File: src/rtl/product_accumulator.sv
// Multiply-accumulate back end: sums NUM_TERMS unsigned products per result and
// hands each result downstream over valid/ready with a sticky wrap flag.
module product_accumulator #(
    parameter int PROD_W    = 8,
    parameter int NUM_TERMS = 4,
    parameter int CNT_W     = 2,
    parameter int ACC_W     = 10
) (
    input  logic              clk,
    input  logic              rst_n,
    input  logic              clear,
    input  logic              prod_valid,
    input  logic [PROD_W-1:0] prod_data,
    output logic              prod_ready,
    output logic              acc_valid,
    output logic [ACC_W-1:0]  acc_data,
    output logic              acc_ovf,
    input  logic              acc_ready,
    output logic [CNT_W-1:0]  term_cnt
);

    typedef enum logic {ST_ACC = 1'b0, ST_OUT = 1'b1} state_t;

    state_t             state_q, state_d;
    logic [ACC_W-1:0]   acc_q, acc_d;
    logic               ovf_q, ovf_d;
    logic [CNT_W-1:0]   cnt_q, cnt_d;
    logic [ACC_W-1:0]   res_q, res_d;
    logic               res_ovf_q, res_ovf_d;

    logic [PROD_W-1:0]  prod_m;
    logic [ACC_W:0]     sum;
    logic               accept;
    logic               last;

    // Mask the operand so an undriven product bus never reaches the adder.
    assign prod_m = prod_valid ? prod_data : '0;
    assign sum    = {1'b0, acc_q} + (ACC_W+1)'(prod_m);
    assign accept = prod_valid & prod_ready;
    assign last   = (cnt_q == CNT_W'(NUM_TERMS - 1));

    assign prod_ready = (state_q == ST_ACC);
    assign acc_valid  = (state_q == ST_OUT);
    assign acc_data   = res_q;
    assign acc_ovf    = res_ovf_q;
    assign term_cnt   = cnt_q;

    always_comb begin
        state_d   = state_q;
        acc_d     = acc_q;
        ovf_d     = ovf_q;
        cnt_d     = cnt_q;
        res_d     = res_q;
        res_ovf_d = res_ovf_q;
        if (clear) begin
            // Abort wins over any beat or handoff; the last result value stays visible.
            state_d = ST_ACC;
            acc_d   = '0;
            ovf_d   = 1'b0;
            cnt_d   = '0;
        end else begin
            case (state_q)
                ST_ACC: begin
                    if (accept) begin
                        if (last) begin
                            res_d     = sum[ACC_W-1:0];
                            res_ovf_d = ovf_q | sum[ACC_W];
                            acc_d     = '0;
                            ovf_d     = 1'b0;
                            cnt_d     = '0;
                            state_d   = ST_OUT;
                        end else begin
                            acc_d = sum[ACC_W-1:0];
                            ovf_d = ovf_q | sum[ACC_W];
                            cnt_d = cnt_q + CNT_W'(1);
                        end
                    end
                end
                ST_OUT: begin
                    if (acc_ready) state_d = ST_ACC;
                end
                default: state_d = ST_ACC;
            endcase
        end
    end

    always_ff @(posedge clk or negedge rst_n) begin
        if (!rst_n) begin
            state_q   <= ST_ACC;
            acc_q     <= '0;
            ovf_q     <= 1'b0;
            cnt_q     <= '0;
            res_q     <= '0;
            res_ovf_q <= 1'b0;
        end else begin
            state_q   <= state_d;
            acc_q     <= acc_d;
            ovf_q     <= ovf_d;
            cnt_q     <= cnt_d;
            res_q     <= res_d;
            res_ovf_q <= res_ovf_d;
        end
    end

endmodule
File: config.mk
export PLATFORM = asap7
export DESIGN_NAME = product_accumulator
export DESIGN_NICKNAME = d
export VERILOG_FILES = /design/src/rtl/product_accumulator.sv
export SDC_FILE = /design/constraint.sdc
export NUM_CORES = 1
export LEC_CHECK = 0
export BUFFER_PORTS_ARGS = -buffer_cell BUFx4_ASAP7_75t_R
export CORE_MARGIN = 2
export CORE_UTILIZATION = 59
export CORNER = TC
export DETAILED_ROUTE_END_ITERATION = 16
export GPL_ROUTABILITY_DRIVEN = 1
export PLACE_DENSITY = 0.91
export SYNTH_ARGS = -nofsm -noshare
export SYNTH_HDL_FRONTEND = slang
export SYNTH_SLANG_ARGS = --single-unit
File: constraint.sdc
# times in ps, capacitances in fF
create_clock -name clk -period 463 [get_ports clk]
set_clock_uncertainty 15 [all_clocks]
set_input_delay 23.15 -clock clk [delete_from_list [all_inputs] [get_ports clk]]
set_output_delay 23.15 -clock clk [all_outputs]
set_load 3 [all_outputs]
# --- Word level (Yosys, flattened, before mapping) ---
# Index checks and enable logic that the tools add are counted.
totals:
  regBits: 25
  inputBits: 13
  output_inout_bits: 15
  word_cells: 35
classes:
  addsub: 2
  eq_ne: 2
  mux: 18
  bitwise_logic: 4
  n_reduce_logical: 3
ops:
  columns: ["cell", "count"]
  rows:
  - ["$mux W10", 4]
  - ["$add A10 B8 Y11", 1]
  - ["$mux W1", 8]
  - ["$mux W2", 4]
  - ["$mux W8", 1]
  - ["$reduce_and A4 Y1", 1]
  - ["$add A2 B1 Y2 const B", 1]
  - ["$eq A2 B2 Y1 const B", 1]
  - ["$ne A2 B2 Y1 const B", 1]
  - ["$not A1 Y1", 2]
  - ["$pmux W1 S2", 1]
  - ["$reduce_and A2 Y1", 1]
  - ["$reduce_bool A2 Y1", 1]
  - ["$and A1 B1 Y1", 1]
  - ["$or A1 B1 Y1", 1]

# --- Logic depth before layout (Yosys ltp) ---
# Gate-level depths: netlist (run 1).
logic_depth:
  depth_word: 7
  depth_mapped: 10
  mapped_depth_nobuf: 9

# --- Worst setup path after synthesis (run 1) ---
# OpenSTA, ideal clock, no wires.
synth_timing:
  path_kind: "input -> register"
  start: "input port prod_valid"
  end: "register acc_q[6]"
  arrival_time_ps: 315.7
  required_time_ps: 420.2
  path_slack_ps: 104.5
  stages: 10
  path_buffers: 2
  path_cell_list: "BUFx6f -> BUFx2 -> NAND2x1 -> FAx1 -> OA211x2 -> AO21x1 -> AO22x1 -> AO21x1 -> XNOR2x2 -> OAI22x1"
synth_between:
  elab_chain_len: 6
  word_cells_on_any_way: 9
synth_rtl:
  columns: ["element", "line_no", "source"]
  rows:
  - ["from (decl)", "12", "input logic prod_valid,"]
  - ["$mux W8", "37", "assign prod_m = prod_valid ? prod_data : '0;"]
  - ["$add A10 B8 Y11", "38", "assign sum = {1'b0, acc_q} + (ACC_W+1)'(prod_m);"]
  - ["$mux W10", "65", "if (last) begin"]
  - ["$mux W10", "64", "if (accept) begin"]
  - ["$mux W10", "62", "case (state_q)"]
  - ["$mux W10", "55", "if (clear) begin"]
  - ["to (signal assigned)", "90", "acc_q <= '0;"]
  - ["to (signal assigned)", "97", "acc_q <= acc_d;"]
  - ["to (decl)", "25", "logic [ACC_W-1:0] acc_q, acc_d;"]
# Parallel ways exist; a longest one is shown, timed or not. The select of a mux whose other input is x is not followed.
# A chain may end at the register's enable or synchronous reset.

# --- Final worst setup path (run 1) ---
layout_timing:
  start: "register acc_q[0]"
  end: "register acc_q[6]"
layout_between:
  elab_chain_len: 5
layout_rtl:
  columns: ["element", "line_no"]
  rows:
  - ["$add A10 B8 Y11", "38"]
  - ["$mux W10", "65"]
  - ["$mux W10", "64"]
  - ["$mux W10", "62"]
  - ["$mux W10", "55"]
# Every way passes these cells. The select of a mux whose other input is x is not followed.

==> impl_metrics.env, run 1 <==
export IMPL_max_stage_delay_ps=85
export IMPL_cts_root_buf="BUFx2"
export IMPL_ys_seq_area_frac=0.311
export IMPL_htreeDepth=1
export IMPL_diodes=0
export IMPL_synth_async_reset_ratio=1.00
export IMPL_synth_distinct_cells=41
export IMPL_worstHoldPathType="in -> reg"
export IMPL_maxCapViolations=0
export IMPL_synth_area_um2=30.5
export IMPL_first_pass_iters=3
export IMPL_drive_gt1_frac=0.381
export IMPL_cts_resized=0
export IMPL_run_status="complete, no violations"
export IMPL_final_cell_mix="INVx1 (29), BUFx4 (27), DFFASRHQNx1 (25), TIEHIx1 (25), AND2x2 (23)"
export IMPL_hold_slack_ps=3.16
export IMPL_num_rows=26
export IMPL_peakVddDrop_mv=1.34
export IMPL_route_detailed_drc=0
export IMPL_worstRegToRegCells=8
export IMPL_finalHoldViolCount=0
export IMPL_rsz0062_at_grt="false"
export IMPL_min_period_ps=372
export IMPL_crit_type="reg -> reg"
export IMPL_drt_initial_drc_count=41
export IMPL_mostFrequentLayoutCell="INVx1"
export IMPL_yosysWarnings=1
export IMPL_cts_sinks=25
export IMPL_cp_top_family="flip-flops"
export IMPL_fp_dieH_um=11.2
export IMPL_slowest_stage="DFFASRHQNx1"
export IMPL_grt_max_degree=26
export IMPL_initial_core_util=0.610
export IMPL_overflow=0
export IMPL_power_per_cell_area_nw_per_um2=5650
export IMPL_cts_setup_buffers=0
export IMPL_clk_pin_slew_ps=49
export IMPL_synth_seq_cells=25
export IMPL_cp_max_fo=5
export IMPL_start_kind="flop"
export IMPL_area_growth_pct=17.8
export IMPL_first_global_vias=2148
export IMPL_io_buffers=27
export IMPL_grt_pass1_wl_um=991
export IMPL_wl_um=614
export IMPL_fmax_mhz=2690
export IMPL_p_leak_nw=26.9
export IMPL_finalMaxSlewViolations=0
export IMPL_syn_area_per_cell_um2=0.131
export IMPL_min_path_cells=3
export IMPL_cp_depth=8
export IMPL_max_slew_margin_rel=0.478
export IMPL_wl_per_cell_um=1.82
export IMPL_dieArea_um2=125
export IMPL_ant_nets=0
export IMPL_track_usage=0.0600
export IMPL_gp_congestion=0.526
export IMPL_path_cells="OR2x2 -> FAx1 -> AND2x2 -> MAJx2 -> AO22x1 -> AO21x1 -> XNOR2x2 -> OAI22x1"
export IMPL_worst_pin_slew_ps=167
export IMPL_routed_via_density=6.73
export IMPL_finalCritPeriodShare=0.803
export IMPL_num_vias=2275
export IMPL_core_um2=50.0
export IMPL_total_power_w=0.000203
export IMPL_syn_inst=232
export IMPL_io_pins=28
export IMPL_setup_violations=0
export IMPL_clockBufferDepth=2
export IMPL_die_w_um=11.2
export IMPL_clk_latency_ps=54
export IMPL_cts_tree="done"
export IMPL_cp_arrival_ps=396
export IMPL_cts_buffers=3
export IMPL_place_hpwl_um=470
export IMPL_yosys_most_used_dff="DFFASRHQNx1"
export IMPL_fin_nets=301
export IMPL_endpoint_kind="flop"
export IMPL_cp_required_ps=487
export IMPL_setup_tns_ps=0
export IMPL_worst_path_buf_inv=0
## synth_stat cells, types with 2 or more instances
master | instances | area (um^2)
INVx1 | 29 | 1.27
DFFASRHQNx1 | 25 | 9.48
AND2x2 | 23 | 2.01
AO21x1 | 18 | 1.57
NAND2x1 | 16 | 1.40
XNOR2x2 | 12 | 1.92
OR3x1 | 10 | 0.875
AND3x1 | 9 | 0.787
OA21x2 | 9 | 0.919
BUFx2 | 8 | 0.583
NOR2x1 | 8 | 0.700
OA211x2 | 6 | 0.700
AOI21x1 | 5 | 0.583
OAI21x1 | 5 | 0.583
AO32x1 | 3 | 0.350
AOI221x1 | 3 | 0.612
MAJx2 | 3 | 0.394
OA31x2 | 3 | 0.656
OAI22x1 | 3 | 0.437
OR2x2 | 3 | 0.262
AND4x1 | 2 | 0.204
AND5x1 | 2 | 0.233
AO211x2 | 2 | 0.467
AO22x1 | 2 | 0.262
AOI211x1 | 2 | 0.350
BUFx3 | 2 | 0.175
BUFx6f | 2 | 0.292
INVx2 | 2 | 0.117
NOR3x1 | 2 | 0.321
OR4x1 | 2 | 0.204
## routing by layer
metal / up-vias / track usage / wire length, um
M1: 879 / - / -
M2: 1239 / 0.124 / 208
M3: 139 / 0.133 / 327
M4: 18 / 0.0177 / 64
M5: 0 / 0.0133 / 14
M6: 0 / 0 / 0
M7: - / 0 / 0
## registers in the layout, summed over array words and instances (netlist names)
name       count
acc_ovf        1
acc_q         10
acc_valid      1
ovf_q          1
acc_data      10
term_cnt       2
## stage by stage
stage | utilization | cells | setup WS (ps) | area [um^2]
floorplan | - | 256 | 105 | 31.6
global placement | 0.697 | 324 | 87.4 | 34.9
detailed placement | 0.697 | 324 | 83.0 | 34.9
global route | 0.718 | 338 | 80.2 | 35.9
CTS | 0.714 | 335 | 92.5 | 35.7
finish | 0.718 | 338 | 91.3 | 35.9
## tightest hold or removal path: cells and delay by family
kind | cells | cell delay, ps
buffers and inverters | 1 | 32
and+or+nand+nor | 1 | 21
AOI/OAI and AO/OA | 1 | 18
## layout make-up
type,instances,area (um^2)
tie cells,25,1.09
well taps,52,1.52
multi-input cells,163,18.5
clock buffers,3,0.219
clock inverters,1,0.117
flip-flops and latches,25,9.48
inverters,31,1.39
repair buffers,38,3.57
fillers,254,14.1
## cell families after synthesis
family	share of synthesized area
buf+inv	0.0798
compound gates	0.267
simple gates	0.253
fa+ha+maj	0.0196
other cells	0.00143
xor+xnor	0.0688
flops	0.311
## timing repair
item | 4_1_cts | 5_1_grt
hold buffers | 7 | 3
setup endpoints to repair | 0 | 0
endpoints found under the hold margin | 29 | 5
## path summary, 6_finish.rpt
check / start / endpoint / slack (ps)
worst min-delay path: prod_valid / acc_q[0]$_DFFE_PN0P_ / 3
worst min register to register: acc_data[7]$_DFFE_PN0P_ / acc_data[7]$_DFFE_PN0P_ / 48
max in group asynchronous: rst_n / term_cnt[0]$_DFFE_PN0P_ / 389
worst max register to register: acc_q[0]$_DFFE_PN0P_ / acc_q[6]$_DFFE_PN0P_ / 91
min in group asynchronous: rst_n / acc_data[9]$_DFFE_PN0P_ / 15
worst max-delay path: acc_q[0]$_DFFE_PN0P_ / acc_q[6]$_DFFE_PN0P_ / 91
## power breakdown
part	switching (W)	internal, W
clock network	0.0000225	0.00000838
logic	0.0000477	0.0000501
registers	0.0000106	0.0000635
total	0.0000808	0.000122
Note: power is estimated with default switching activity, not from simulation.
==> run 2: changes to the inputs <==
CORE_UTILIZATION = 53   (was 59)
PLACE_DENSITY = 0.87   (was 0.91)
clock period = 340 ps   (was 463 ps; I/O delays follow)
==> run 2 against run 1 <==
  * Core utilization decreased by 4.5 points
  * Count of clock-buffer cells in the layout rose by 1
  * Critical path depth unchanged
  * Power grew 35%
  * Die area rose by 7.2%
  * Non-clock buffer count is 9 higher
  * Sequential power is 35% higher
  * Setup slack worse by 90 ps
  * Cell area is 2.5% higher
  * Cell count up 3.3%
  * Sequential share of layout area is 0.65 points lower
  * Routed wire length fell by 2.3%
==> impl_metrics.env, run 2 (same netlist as run 1, synthesis figures left out) <==
export IMPL_run_status="complete, no violations"
export IMPL_routed_via_density=6.51
export IMPL_diodes=0
export IMPL_max_stage_delay_ps=69
export IMPL_setup_violations=0
export IMPL_m2_length_um=217
export IMPL_fp_dieH_um=11.6
export IMPL_cts_tree="done"
export IMPL_maxCapViolations=0
export IMPL_endpoint_kind="flop"
export IMPL_slowest_stage="DFFASRHQNx1"
export IMPL_wl_um=600
export IMPL_initial_core_util=0.557
export IMPL_utilization=0.673
export IMPL_ant_nets=0
export IMPL_num_vias=2272
export IMPL_track_usage=0.0548
export IMPL_cts_buffers=3
export IMPL_grt_pass1_wl_um=986
export IMPL_dieArea_um2=134
export IMPL_area_growth_pct=20.7
export IMPL_clockBufferDepth=2
export IMPL_drive_gt1_frac=0.407
export IMPL_peakVddDrop_mv=2.24
export IMPL_mostFrequentLayoutCell="INVx1"
export IMPL_crit_type="reg -> reg"
export IMPL_clk_latency_ps=51
export IMPL_rsz0062_at_grt="true"
export IMPL_cp_max_fo=5
export IMPL_finalHoldViolCount=0
export IMPL_cp_arrival_ps=353
export IMPL_worst_pin_slew_ps=106
export IMPL_core_um2=54.7
export IMPL_max_slew_margin_rel=0.668
export IMPL_path_cells="OR2x2 -> FAx1 -> OA211x2 -> AO21x1 -> AO22x2 -> AO21x2 -> XNOR2x2 -> OAI22x1"
export IMPL_fill_cells=312
export IMPL_fin_nets=310
export IMPL_dp_slack_ps=2.03
export IMPL_start_kind="flop"
export IMPL_design_area_um2=36.8
export IMPL_place_hpwl_um=469
export IMPL_worst_path_buf_inv=0
export IMPL_setup_tns_ps=0
export IMPL_wl_m4_um=56
export IMPL_finalMaxSlewViolations=0
export IMPL_setup_ws_ps=1.72
export IMPL_cp_required_ps=355
export IMPL_worstHoldPathType="in -> reg"
export IMPL_power_per_cell_area_nw_per_um2=7440
export IMPL_fmax_mhz=2960
export IMPL_worst_r2r_setup_slack_ps=2
export IMPL_min_period_ps=338
export IMPL_grt_max_degree=32
export IMPL_overflow=0
export IMPL_p_leak_nw=28.6
export IMPL_hold_slack_ps=1.02
export IMPL_die_w_um=11.6
export IMPL_htreeDepth=1
export IMPL_drt_initial_drc_count=33
export IMPL_cts_sinks=25
export IMPL_clk_pin_slew_ps=44
export IMPL_num_rows=27
export IMPL_io_buffers=27
export IMPL_wl_per_cell_um=1.72
export IMPL_final_cell_mix="INVx1 (29), BUFx4 (27), DFFASRHQNx1 (25), TIEHIx1 (25), AND2x2 (23)"
export IMPL_first_global_vias=2110
export IMPL_io_pins=28
export IMPL_wl_m3_um=315
export IMPL_finalCritPeriodShare=0.995
export IMPL_route_detailed_drc=0
export IMPL_gp_congestion=0.542
export IMPL_cp_top_family="compound AO/OA/AOI/OAI gates"
export IMPL_cts_root_buf="BUFx2"
export IMPL_first_pass_iters=4
export IMPL_placedInstanceArea_um2=35.7
export IMPL_cts_resized=0
## run 2: cell types whose count changed in the layout (fill, tap and decap cells not counted)
| cell | change |
|---|---|
| AO21x2 | +1 |
| AO22x1 | -1 |
| AO22x2 | +1 |
| INVx6 | -1 |
| BUFx6f | +1 |
| BUFx3 | +9 |
| AO21x1 | -1 |
## run 2: per-stage QoR
stage | total power, W | std cells
floorplan | 0.000200 | 256
global placement | 0.000235 | 334
detailed placement | 0.000236 | 334
CTS | 0.000275 | 348
global route | 0.000285 | 349
finish | 0.000274 | 349
## run 2: what timing repair did
action	in CTS	in global routing
setup endpoints to repair	2	6
endpoints found under the hold margin	32	0
setup buffers	1	1
hold buffers	9	0
pin swaps	4	3
## run 2: cell type report
type	count	area (um^2)	share of cell area
Inverter	31	1.39	0.0376
Timing Repair Buffer	47	4.43	0.120
Tie cell	25	1.09	0.0297
Clock buffer	4	0.292	0.00792
Tap cell	54	1.57	0.0428
Multi-Input combinational cell	163	18.6	0.504
Sequential cell	25	9.48	0.257
## run 2: metal layers
layer	part of all wire	global-route usage
M2	0.36	0.116
M5	0.018	0.0103
M3	0.53	0.118
M6	0	0
M7	0	0
M4	0.093	0.0198
## run 2: final timing paths
| kind | from | to | cells past startpoint |
|---|---|---|---|
| max in group asynchronous | rst_n | acc_data[5]$_DFFE_PN0P_ | 4 |
| worst min register to register | acc_data[7]$_DFFE_PN0P_ | acc_data[7]$_DFFE_PN0P_ | 1 |
| worst max register to register | acc_q[0]$_DFFE_PN0P_ | acc_q[6]$_DFFE_PN0P_ | 8 |
| worst max-delay path | acc_q[0]$_DFFE_PN0P_ | acc_q[6]$_DFFE_PN0P_ | 8 |
| worst min-delay path | acc_ready | acc_valid$_DFF_PN0_ | 5 |
| min in group asynchronous | rst_n | acc_valid$_DFF_PN0_ | 4 |
## run 2: tightest hold or removal path, stage by stage
cell and delay, ps:
BUFx2 13, BUFx4 21, BUFx2 16, OR3x1 14, NAND2x1 8
## run 2: where the power goes
group          leakage [nW]  internal, W  switching (W)  total [W]
registers              4.00    0.0000866      0.0000135   0.000100
clock network         0.273    0.0000121      0.0000257  0.0000378
logic                  24.3    0.0000709      0.0000652   0.000136
total                  28.6     0.000170       0.000104   0.000274
